## src/rtl/des_decrypt_key_scheduler.sv

```systemverilog
// des_decrypt_key_scheduler
// Produces the DES round keys K16..K1 for the decrypt datapath, one per
// valid/ready handshake. The PC-1 halves C and D are rotated right so the
// schedule walks the encrypt key sequence backwards. A start on the final
// handshake reloads immediately, so schedules run back to back with no gap.
module des_decrypt_key_scheduler (
  input  logic        clk,
  input  logic        reset,
  input  logic        start_din,
  input  logic [0:55] key_din,
  input  logic        key_ready_din,
  output logic        busy_dout,
  output logic        key_valid_dout,
  output logic [0:47] round_key_dout,
  output logic [3:0]  round_index_dout,
  output logic        last_dout
);

  typedef enum logic {IDLE, RUN} state_t;

  state_t      state_q, state_d;
  logic [0:27] c_q, c_d;
  logic [0:27] d_q, d_d;
  logic [3:0]  round_q, round_d;

  logic        handshake;
  logic        final_round;
  logic        single_shift;
  logic [0:55] cd;

  // Handshake qualification and the rotate amount for the step leaving round_q
  always_comb begin
    handshake    = (state_q == RUN) && key_ready_din;
    final_round  = (round_q == 4'd15);
    single_shift = (round_q == 4'd0) || (round_q == 4'd7) || (round_q == 4'd14);
  end

  // State register: FSM, key halves and round counter, cleared by reset
  always_ff @(posedge clk) begin
    if (reset) begin
      state_q <= IDLE;
      c_q     <= '0;
      d_q     <= '0;
      round_q <= '0;
    end else begin
      state_q <= state_d;
      c_q     <= c_d;
      d_q     <= d_d;
      round_q <= round_d;
    end
  end

  // Next-state logic: load on start, rotate right on each handshake
  always_comb begin
    state_d = state_q;
    c_d     = c_q;
    d_d     = d_q;
    round_d = round_q;
    case (state_q)
      IDLE: begin
        if (start_din) begin
          state_d = RUN;
          c_d     = key_din[0:27];
          d_d     = key_din[28:55];
          round_d = 4'd0;
        end
      end
      RUN: begin
        if (handshake) begin
          if (final_round) begin
            if (start_din) begin
              state_d = RUN;
              c_d     = key_din[0:27];
              d_d     = key_din[28:55];
              round_d = 4'd0;
            end else begin
              state_d = IDLE;
              round_d = 4'd0;
            end
          end else begin
            if (single_shift) begin
              c_d = {c_q[27], c_q[0:26]};
              d_d = {d_q[27], d_q[0:26]};
            end else begin
              c_d = {c_q[26:27], c_q[0:25]};
              d_d = {d_q[26:27], d_q[0:25]};
            end
            round_d = round_q + 4'd1;
          end
        end
      end
      default: begin
        state_d = IDLE;
      end
    endcase
  end

  // Output decode: status from registered state, round key via PC-2 of {C,D}
  always_comb begin
    busy_dout        = (state_q == RUN);
    key_valid_dout   = (state_q == RUN);
    round_index_dout = round_q;
    last_dout        = (state_q == RUN) && final_round;
    cd               = {c_q, d_q};
    round_key_dout   = {
      cd[13], cd[16], cd[10], cd[23], cd[0],  cd[4],
      cd[2],  cd[27], cd[14], cd[5],  cd[20], cd[9],
      cd[22], cd[18], cd[11], cd[3],  cd[25], cd[7],
      cd[15], cd[6],  cd[26], cd[19], cd[12], cd[1],
      cd[40], cd[51], cd[30], cd[36], cd[46], cd[54],
      cd[29], cd[39], cd[50], cd[44], cd[32], cd[47],
      cd[43], cd[48], cd[38], cd[55], cd[33], cd[52],
      cd[45], cd[41], cd[49], cd[35], cd[28], cd[31]
    };
  end

endmodule

```

## config.mk

```make
export PLATFORM = asap7
export DESIGN_NAME = des_decrypt_key_scheduler
export DESIGN_NICKNAME = d
export VERILOG_FILES = /design/src/rtl/des_decrypt_key_scheduler.sv
export SDC_FILE = /design/constraint.sdc
export NUM_CORES = 1
export LEC_CHECK = 0
export BUFFER_PORTS_ARGS = -buffer_cell BUFx3_ASAP7_75t_R
export CORE_UTILIZATION = 30
export CORNER = TC
export CTS_BUF_LIST = BUFx4_ASAP7_75t_R BUFx8_ASAP7_75t_R
export DETAILED_ROUTE_END_ITERATION = 10
export GPL_TIMING_DRIVEN = 0
export PLACE_DENSITY = 0.58
export SLEW_MARGIN = 30
export SYNTH_ARGS = -nofsm -noshare
export SYNTH_HDL_FRONTEND = slang
export SYNTH_SLANG_ARGS = --single-unit
```

## constraint.sdc

```tcl
# times in ps, capacitances in fF
create_clock -name clk -period 344 [get_ports clk]
set_input_delay 86 -clock clk [delete_from_list [all_inputs] [get_ports clk]]
set_output_delay 86 -clock clk [all_outputs]
set_load 3 [all_outputs]
```

# Word-level counts from Yosys, hierarchy flattened
# Index checks and enable logic that the tools add are counted.
[classes] addsub=1 n_reduce_logical=6 muxes=18 n_bitwise=1 eq_ne=5
[op_table] cell="28-bit 2-to-1 mux" n=8
[op_table] cell="28-bit one-hot mux with 2 select lines" n=2
[op_table] cell="4-bit 2-to-1 mux" n=3
[op_table] cell="4-bit == test (second input constant)" n=2
[op_table] cell="4-bit one-hot mux with 2 select lines" n=1
[op_table] cell="4-bit by 1-bit adder with 4-bit output (second input constant)" n=1
[op_table] cell="4-bit by 3-bit == test with 1-bit output (second input constant)" n=1
[op_table] cell="4-bit logical NOT" n=1
[op_table] cell="1-bit 2-to-1 mux" n=3
[op_table] cell="1-bit logical AND" n=2
[op_table] cell="1-bit logical OR" n=2
[op_table] cell="2-bit by 1-bit != test with 1-bit output (second input constant)" n=1
[op_table] cell="2-bit != test (second input constant)" n=1
[op_table] cell="1-bit one-hot mux with 2 select lines" n=1
[op_table] cell="2-bit AND reduction" n=1
[op_table] cell="1-bit inverter" n=1
[word_totals] wordCells=35 out_inout_bits=55 input_bits=60 reg_bits=61

# Depth between registers and ports, before layout
# Gate-level depths: netlist (run 1).
[depth] word_depth=7 depth_mapped=8

# Worst setup path after synthesis (run 1)
# No wires, ideal clock.
[synth_path] path_kind="reg2reg" start="register round_q[0] (netlist: round_index_dout[0])" end="register d_q[8] (netlist name)" setup_ps=20.1 path_buffers=2 arrival_ps=255.9 stages_incl_launch_ff=8 required_ps=323.9 synth_period_minus_slack_ps=276.0 path_slack_ps=68.0 cell_sequence="DFFHQNx1 > BUFx4f > OR4x1 > AO21x2 > NAND2x2 > BUFx4f > AO21x1 > OA211x2"
[synth_via] elab_chain_cells=7 elab_cells_between_ends=10 classes_between="eq/ne: 3; mux: 4; reduce/logical: 3"
[synth_rtl] element="start, declared" line="24" source="logic [3:0] round_q, round_d;"
[synth_rtl] element="start signal, assigned" line="49" source="round_q <= round_d;"
[synth_rtl] element="4-bit by 3-bit == test with 1-bit output / 4-bit logical NOT (equally long branches)" line="35" source="single_shift = (round_q == 4'd0) || (round_q == 4'd7) || (round_q == 4'd14);"
[synth_rtl] element="1-bit logical OR (2 in series)" line="35"
[synth_rtl] element="28-bit 2-to-1 mux" line="81" source="if (single_shift) begin"
[synth_rtl] element="28-bit 2-to-1 mux (*)" line="70" source="if (final_round) begin"
[synth_rtl] element="28-bit 2-to-1 mux (*)" line="69" source="if (handshake) begin"
[synth_rtl] element="28-bit one-hot mux with 2 select lines (*)" line="59" source="case (state_q)"
[synth_rtl] element="end signal, assigned" line="43" source="d_q <= '0;"
[synth_rtl] element="end signal, assigned" line="48" source="d_q <= d_d;"
[synth_rtl] element="end, declared" line="23" source="logic [0:27] d_q, d_d;"
# Mark *: on every way between the ends. The rest lies on a longest branch, timed or not. The select of a mux whose other input is x is not followed.
# A chain may end at the register's enable or synchronous reset.

# Worst setup path after layout (run 1)
[layout_path] start="register round_q[0] (netlist: round_index_dout[0])" end="output port last_dout"
[layout_via] elab_chain_cells=2
[layout_rtl] element="4-bit == test" line="34" source="final_round = (round_q == 4'd15);"
[layout_rtl] element="1-bit logical AND" line="103" source="last_dout = (state_q == RUN) && final_round;"
[layout_rtl] element="end, declared" line="16" source="output logic last_dout"
# Every way passes these cells.

==> impl_metrics.json, run 1 <==
{
  "post_dp_cell_area_um2": 76.4,
  "avgRoutedWirePerCell_um": 2.20,
  "yosysSeqAreaShare": 0.281,
  "hold_ws_ps": 34.7,
  "nets": 714,
  "pre_cts_slack_ps": 33.5,
  "place_congestion": 0.559,
  "io_pins": 115,
  "ys_warn_count": 1,
  "synth.cell_area_um2": 63.3,
  "ir_drop_v": 0.00229,
  "crit_type": "flop to output port",
  "dieArea_um2": 273,
  "ys_seq_elements": 61,
  "drc": 0,
  "grt_pass1_wl_um": 2570,
  "final_common_cell": "BUFx3",
  "rows": 53,
  "hold-path-cell-count": 2,
  "end_kind": "output port",
  "period_minus_slack_ps": 317,
  "track_usage": 0.0757,
  "outcome": "finished clean",
  "hold_viol": 0,
  "numCtsBuffers": 9,
  "cts_setup_buffers": 0,
  "synth_cells": 529,
  "clockBufferDepth": 2,
  "grt_max_degree": 11,
  "clkSinkCount": 61,
  "final_cell_mix": "BUFx3, AO21x1, BUFx2",
  "final_util": 0.377,
  "viasPerCell": 6.90,
  "cts_tree": "done",
  "required_ps": 258,
  "fmax_ghz": 3.15,
  "initial_core_util": 0.306,
  "final_layout_size_suffix_gt1_frac": 0.538,
  "startpoint_type": "flop",
  "die_w_um": 16.5,
  "io_buffers": 114,
  "htreeDepth": 3,
  "p_leak_nw": 68.3,
  "placed_cells_incl_taps": 749,
  "num_antenna_cells": 0,
  "maxCapViolCount": 0,
  "final_cells": 764,
  "cts_hold_buf": 0,
  "setup_ws_ps": 26.9,
  "grt_pass1_vias": 5184,
  "drt_iter0_markers": 134,
  "cp.arrival_ps": 231,
  "hold_class": "primary input to flop",
  "worstHoldStart": "reset",
  "fin_area_um2": 78.1,
  "use_m4": 0.0226,
  "skew_ps": 3.70,
  "worstSetupStartpoint": "round_index_dout[0]",
  "powerDensity_nw_per_um2": 8850,
  "synth_cell_types": 27,
  "first_pass_iters": 4,
  "cts_resized": 0,
  "path_clk_slew_ps": 20,
  "relSlewSlack": 0.822,
  "rr_worst_depth": 7,
  "finalSetupTns_ps": 0,
  "core_um2": 207,
  "worst_pin_slew_ps": 57.0,
  "routed_wl_um": 1680,
  "setup_viol": 0,
  "path_max_fanout": 9,
  "clock-root-buffer": "BUFx4",
  "m3_usage": 0.148,
  "synth_nets": 589,
  "grt_use_m2": 0.171,
  "post-route-period-util": 0.922,
  "avgSynthCellArea_um2": 0.120,
  "clock_latency_ps": 63,
  "top_usage_layer": "M2",
  "place.detailed.hpwl_um": 1270,
  "power_uw": 691,
  "gr-total-overflow": 0,
  "slew_violations": 0,
  "ant_nets": 0,
  "syn2layout_area_growth_pct": 23.3,
  "die_h_um": 16.5,
  "regToRegStartpoint": "round_index_dout[0]",
  "rsz0062_at_grt": "false",
  "route.vias.total": 5272
}
## where the power goes
part	switching, mW	internal (mW)
Clock	0.0766	0.0867
Sequential	0.0208	0.239
Combinational	0.121	0.147
Total	0.219	0.472
## registers in the layout, summed over array words and instances (netlist names)
name	count
d_q	28
round_index_dout	4
busy_dout	1
c_q	28
## final cells by class
class / instances / area [µm²]
plain buffers: 104 / 8.34
clock buffers: 14 / 1.65
clock inverters: 1 / 0.0583
fillers: 1085 / 129
inverters: 57 / 2.49
multi-input cells: 307 / 34.7
flip-flops and latches: 61 / 17.8
well taps: 106 / 3.09
repair buffers: 114 / 9.97
## cells in the mapped netlist
| library cell | count | area, µm² |
|---|---|---|
| AO221x1 | 1 | 0.146 |
| OR3x1 | 2 | 0.175 |
| NOR2x1 | 4 | 0.350 |
| AND3x1 | 1 | 0.0875 |
| XOR2x2 | 1 | 0.160 |
| AO21x1 | 105 | 9.19 |
| BUFx2 | 76 | 5.54 |
| BUFx6f | 3 | 0.437 |
| AND4x2 | 1 | 0.117 |
| AOI211x1 | 56 | 9.80 |
| AND2x2 | 1 | 0.0875 |
| AO21x2 | 1 | 0.102 |
| OR4x1 | 1 | 0.102 |
| OR2x2 | 1 | 0.0875 |
| NAND2x2 | 1 | 0.146 |
| BUFx3 | 19 | 1.66 |
| NAND2x1 | 11 | 0.962 |
| AOI21x1 | 1 | 0.117 |
| AND4x1 | 1 | 0.102 |
| OA211x2 | 56 | 6.53 |
| NOR3x1 | 1 | 0.160 |
| INVx1 | 57 | 2.49 |
| OAI22x1 | 1 | 0.146 |
| OA21x2 | 59 | 6.02 |
| DFFHQNx1 | 61 | 17.8 |
| BUFx4f | 6 | 0.700 |
| OAI21x1 | 1 | 0.117 |
## worst paths after layout
kind                                             to  slack (ps)
worst max-delay path                      last_dout          27
worst min-delay path                      busy_dout          35
worst max register to register              d_q[14]          34
worst min register to register  round_index_dout[3]          78
## cells by family (layout without fill, tap and decap cells)
family | after synthesis | in the layout | synth area share
AO/OA/AOI/OAI | 281 | 281 | 0.508
buffers and inverters | 161 | 290 | 0.171
flip-flops | 61 | 61 | 0.281
AND/OR/NAND/NOR | 25 | 25 | 0.0375
XOR/XNOR | 1 | 1 | 0.00253
## metal layers
layer	wire [µm]	vias up
M1	-	2084
M2	660	2795
M3	797	314
M4	138	79
M5	86	0
M6	0	0
M7	0	-
## critical path, cell delays in order, from the launching register on
cell	delay (ps)
DFFHQNx1	53
BUFx4f	28
OR4x1	49
NOR2x1	15
BUFx3	22
Note: power is estimated with default switching activity, not from simulation.
==> run 2: changes to the inputs <==
--- a/config.mk
+++ b/config.mk
@@ -8,7 +8,7 @@
 export BUFFER_PORTS_ARGS = -buffer_cell BUFx3_ASAP7_75t_R
 export CORE_UTILIZATION = 30
 export CORNER = TC
-export CTS_BUF_LIST = BUFx4_ASAP7_75t_R BUFx8_ASAP7_75t_R
+export CTS_BUF_LIST = BUFx16f_ASAP7_75t_R
 export DETAILED_ROUTE_END_ITERATION = 10
 export GPL_TIMING_DRIVEN = 0
 export PLACE_DENSITY = 0.58
==> run 2 against run 1 <==
Non-clock buffer count stayed put. Clock skew is 0.25 ps lower. Combinational power hardly changed. Sequential share of layout area is 0.43 points lower. Highest routed layer unchanged.
==> impl_metrics.json, run 2 (synthesis gave the netlist of run 1 again) <==
{
  "end_kind": "flop",
  "regArea_um2": 17.8,
  "hold_viol": 0,
  "startpoint_type": "flop",
  "initial_core_util": 0.306,
  "maxCapViolCount": 0,
  "required_ps": 376,
  "place_congestion": 0.559,
  "rr_worst_depth": 7,
  "clkSinkCount": 61,
  "final_cell_mix": "BUFx3, AO21x1, BUFx2",
  "core_um2": 207,
  "path_max_fanout": 10,
  "viasPerCell": 6.87,
  "first_pass_iters": 2,
  "multiInputGateArea_um2": 34.7,
  "setup_ws_ps": 34.0,
  "die_w_um": 16.5,
  "skew_ps": 3.45,
  "placed_cells_incl_taps": 749,
  "io_pins": 115,
  "place.detailed.hpwl_um": 1270,
  "avgRoutedWirePerCell_um": 2.20,
  "path_clk_slew_ps": 10,
  "worstHoldEndpoint": "busy_dout",
  "ir_drop_v": 0.00368,
  "rows": 53,
  "cp.arrival_ps": 342,
  "cts_setup_buffers": 0,
  "worst_pin_slew_ps": 57.1,
  "die_h_um": 16.5,
  "worst_path_max_delay_cell": "DFFHQNx1",
  "ant_nets": 0,
  "m3_length_um": 794,
  "relSlewSlack": 0.822,
  "final_util": 0.384,
  "htreeDepth": 3,
  "cts_resized": 0,
  "p_leak_nw": 71.1,
  "r2r_end": "d_q[14]",
  "numCtsBuffers": 9,
  "hold_class": "primary input to flop",
  "post-route-period-util": 0.901,
  "rsz0062_at_grt": "false",
  "track_usage": 0.0756,
  "powerDensity_nw_per_um2": 10200,
  "worst_path_largest_cell_delay_ps": 50,
  "final_layout_size_suffix_gt1_frac": 0.535,
  "crit_type": "flop to flop",
  "clock-root-buffer": "BUFx16f",
  "outcome": "finished clean",
  "wl_m2_um": 654,
  "fillers": 1076,
  "dieArea_um2": 273,
  "clock_latency_ps": 47,
  "cp_num_buf_inv": 3,
  "worstHoldStart": "reset",
  "num_antenna_cells": 0,
  "slew_violations": 0,
  "path_cells": "BUFx4f -> OR4x1 -> NAND2x1 -> BUFx3 -> BUFx2 -> AO21x1 -> OA211x2",
  "hold-path-cell-count": 2,
  "routed_wl_um": 1680,
  "cts_tree": "done",
  "nets": 714,
  "regToRegStartpoint": "round_index_dout[0]",
  "syn2layout_area_growth_pct": 25.7,
  "final_common_cell": "BUFx3",
  "setup_viol": 0,
  "period_minus_slack_ps": 310,
  "dr_wl_m4_um": 143,
  "drt_iter0_markers": 119,
  "finalSetupTns_ps": 0,
  "drc": 0,
  "gr-total-overflow": 0,
  "grt_pass1_vias": 5184,
  "cp_top_family": "buffers and inverters",
  "cts_hold_buf": 0,
  "io_buffers": 114,
  "grt_pass1_wl_um": 2580,
  "routed.top_layer": "M5",
  "pre_cts_slack_ps": 33.5,
  "reg2reg_slack_ps": 34,
  "clockBufferDepth": 2,
  "route.vias.total": 5252,
  "grt_max_degree": 11,
  "final_cells": 764,
  "fmax_ghz": 3.23
}
-- run 2: cell types whose count changed in the layout (fill, tap and decap cells not counted) --
| cell | change |
|---|---|
| BUFx4 | -11 |
| BUFx16f | +9 |
| INVx1 | +2 |
| INVx2 | +3 |
| BUFx8 | -3 |
-- run 2: routing by layer --
metal  up-vias  track usage
M5           0       0.0277
M3         311        0.150
M7           -            0
M4          78       0.0208
M6           0            0
M2        2779        0.171
M1        2084            -
-- run 2: how the worst max path moves through the flow --
stage                        start      end  slack, ps  cells past startpoint
6_report       round_index_dout[0]  d_q[14]         34                      7
5_1_grt        round_index_dout[0]  d_q[14]         24                      7
4_1_cts        round_index_dout[0]  d_q[14]         34                      7
3_5_place_dp   round_index_dout[0]  d_q[14]         34                      7
3_3_place_gp   round_index_dout[0]  d_q[19]         35                      7
2_1_floorplan  round_index_dout[0]   d_q[8]         68                      7
-- run 2: area by class of cell --
type	count	area share
Inverter	57	0.0313
Multi-Input combinational cell	307	0.436
Buffer	104	0.105
Timing Repair Buffer	114	0.125
Tap cell	106	0.0388
Clock inverter	6	0.00403
Sequential cell	61	0.223
Clock buffer	9	0.0363
-- run 2: power breakdown --
part / switching, mW / internal, mW
sequential: 0.0208 / 0.242
clock: 0.0991 / 0.182
combinational: 0.121 / 0.147
-- run 2: per-stage QoR --
step	hold WS [ps]	cell area [µm²]	power, mW
2_1_floorplan	73.2	63.3	0.468
3_3_place_gp	76.6	76.4	0.534
3_5_place_dp	76.2	76.4	0.536
4_1_cts	50.5	79.6	0.815
5_1_grt	52.0	79.6	0.835
6_report	52.2	79.6	0.812
==> run 3: changes to the inputs <==
--- a/config.mk
+++ b/config.mk
@@ -12,6 +12,7 @@
 export DETAILED_ROUTE_END_ITERATION = 10
 export GPL_TIMING_DRIVEN = 0
 export PLACE_DENSITY = 0.58
+export SETUP_SLACK_MARGIN = 50.0
 export SLEW_MARGIN = 30
 export SYNTH_ARGS = -nofsm -noshare
 export SYNTH_HDL_FRONTEND = slang
==> run 3 against run 2 <==
Final area grew 4.8%. Non-clock buffer count grew 19. Critical path type unchanged. Fmax grew 6.3%. First-iteration DRC count shrank 5.0%. Largest cell class unchanged.
==> impl_metrics.json, run 3 (synthesis gave the netlist of run 1 again) <==
{
  "period_minus_slack_ps": 292,
  "rows": 53,
  "clock_latency_ps": 47,
  "p_int_uw": 586,
  "placed_cells_incl_taps": 749,
  "p_leak_nw": 78.1,
  "skew_ps": 3.44,
  "path_clk_slew_ps": 10,
  "initial_core_util": 0.306,
  "clockBufferDepth": 2,
  "maxCapViolCount": 0,
  "final_util": 0.403,
  "place.detailed.hpwl_um": 1270,
  "pwr-share-comb": 0.345,
  "cp.arrival_ps": 324,
  "num_antenna_cells": 0,
  "power_uw": 832,
  "htreeDepth": 3,
  "worstSetupEndpoint": "d_q[14]",
  "first_pass_iters": 3,
  "drc": 0,
  "gr-total-overflow": 0,
  "r2r_end": "d_q[14]",
  "path_max_fanout": 10,
  "clkSinkCount": 61,
  "powerDensity_nw_per_um2": 9970,
  "final_layout_size_suffix_gt1_frac": 0.550,
  "worst_pin_slew_ps": 54.3,
  "fmax_ghz": 3.43,
  "dieArea_um2": 273,
  "core_um2": 207,
  "rr_worst_depth": 7,
  "nets": 734,
  "io_pins": 115,
  "slew_violations": 0,
  "startpoint_type": "flop",
  "end_kind": "flop",
  "hold_viol": 0,
  "io_buffers": 114,
  "grt_pass1_vias": 5280,
  "outcome": "finished clean",
  "crit_type": "flop to flop",
  "die_w_um": 16.5,
  "required_ps": 376,
  "regToRegStartpoint": "round_index_dout[0]",
  "final_common_cell": "BUFx3",
  "hold_class": "primary input to flop",
  "routed_wl_um": 1740,
  "track_usage": 0.0780,
  "ir_drop_v": 0.00372,
  "pre_cts_slack_ps": 33.5,
  "fillers": 1068,
  "cts_hold_buf": 0,
  "reg2reg_slack_ps": 52,
  "finalSetupTns_ps": 0,
  "numCtsBuffers": 9,
  "grt_pass1_wl_um": 2650,
  "syn2layout_area_growth_pct": 31.8,
  "drt_iter0_markers": 113,
  "die_h_um": 16.5,
  "route.vias.total": 5368,
  "relSlewSlack": 0.830,
  "worstSetupStartpoint": "round_index_dout[0]",
  "setup_ws_ps": 52.3,
  "ant_nets": 0,
  "seq_power_share": 0.316,
  "place_congestion": 0.559,
  "post-route-period-util": 0.848,
  "rsz0062_at_grt": "true",
  "viasPerCell": 6.85,
  "power_frac_clock": 0.338,
  "grt_max_degree": 11,
  "switching_share": 0.295,
  "final_cells": 784,
  "clock-root-buffer": "BUFx16f",
  "avgRoutedWirePerCell_um": 2.22,
  "setup_viol": 0,
  "cts_tree": "done",
  "p_sw_uw": 246,
  "final_cell_mix": "BUFx3, AO21x1, BUFx2"
}
run 3: per-layer routing:
metal / track usage / wire, µm / up-vias
M2: 0.177 / 677 / 2852
M6: 0 / 0 / 0
M1: - / - / 2125
M7: 0 / 0 / -
M4: 0.0208 / 142 / 78
M3: 0.154 / 837 / 313
M5: 0.0275 / 81 / 0
run 3: how the worst min path moves through the flow:
stage	cells past startpoint	start	to
2_1_floorplan	2	round_index_dout[3]	round_index_dout[3]
3_3_place_gp	2	round_index_dout[3]	round_index_dout[3]
3_5_place_dp	2	round_index_dout[3]	round_index_dout[3]
4_1_cts	2	reset	busy_dout
5_1_grt	2	reset	busy_dout
6_report	2	reset	busy_dout
run 3: layout make-up:
type                    count  area (µm²)  area share
plain buffers             104        9.77       0.117
inverters                  57        2.49      0.0299
flip-flops and latches     61        17.8       0.213
well taps                 106        3.09      0.0370
repair buffers            133        12.2       0.146
clock inverters             6       0.321     0.00384
multi-input cells         308        34.9       0.418
clock buffers               9        2.89      0.0346
run 3: stage by stage:
stage	hold slack [ps]	area, µm²
after floorplan	73.2	63.3
after global placement	76.6	76.4
after detailed placement	76.2	76.4
after CTS	50.5	82.4
after global routing	52.4	83.4
final	53.0	83.4
run 3: power groups by stage:
stage          Combinational [mW]  Clock [mW]  Sequential (mW)
2_1_floorplan               0.204           0            0.264
3_3_place_gp                0.267           0            0.267
3_5_place_dp                0.268           0            0.267
4_1_cts                     0.283       0.282            0.263
5_1_grt                     0.300       0.290            0.265
6_report                    0.287       0.281            0.263
run 3: worst max-delay path, cell delays in order (launching register included):
cell	delay, ps
DFFHQNx1	52
BUFx6f	23
OR4x1	44
AO21x2	41
NAND2x2	36
BUFx6f	30
AO21x1	19
OA211x2	26
run 3: repair_timing:
item                                    CTS  global route
gates cloned                              6             1
pin swaps                                 4             3
endpoints found under the setup margin   57            57
setup buffers                            12             1
gates resized for setup                  32            24
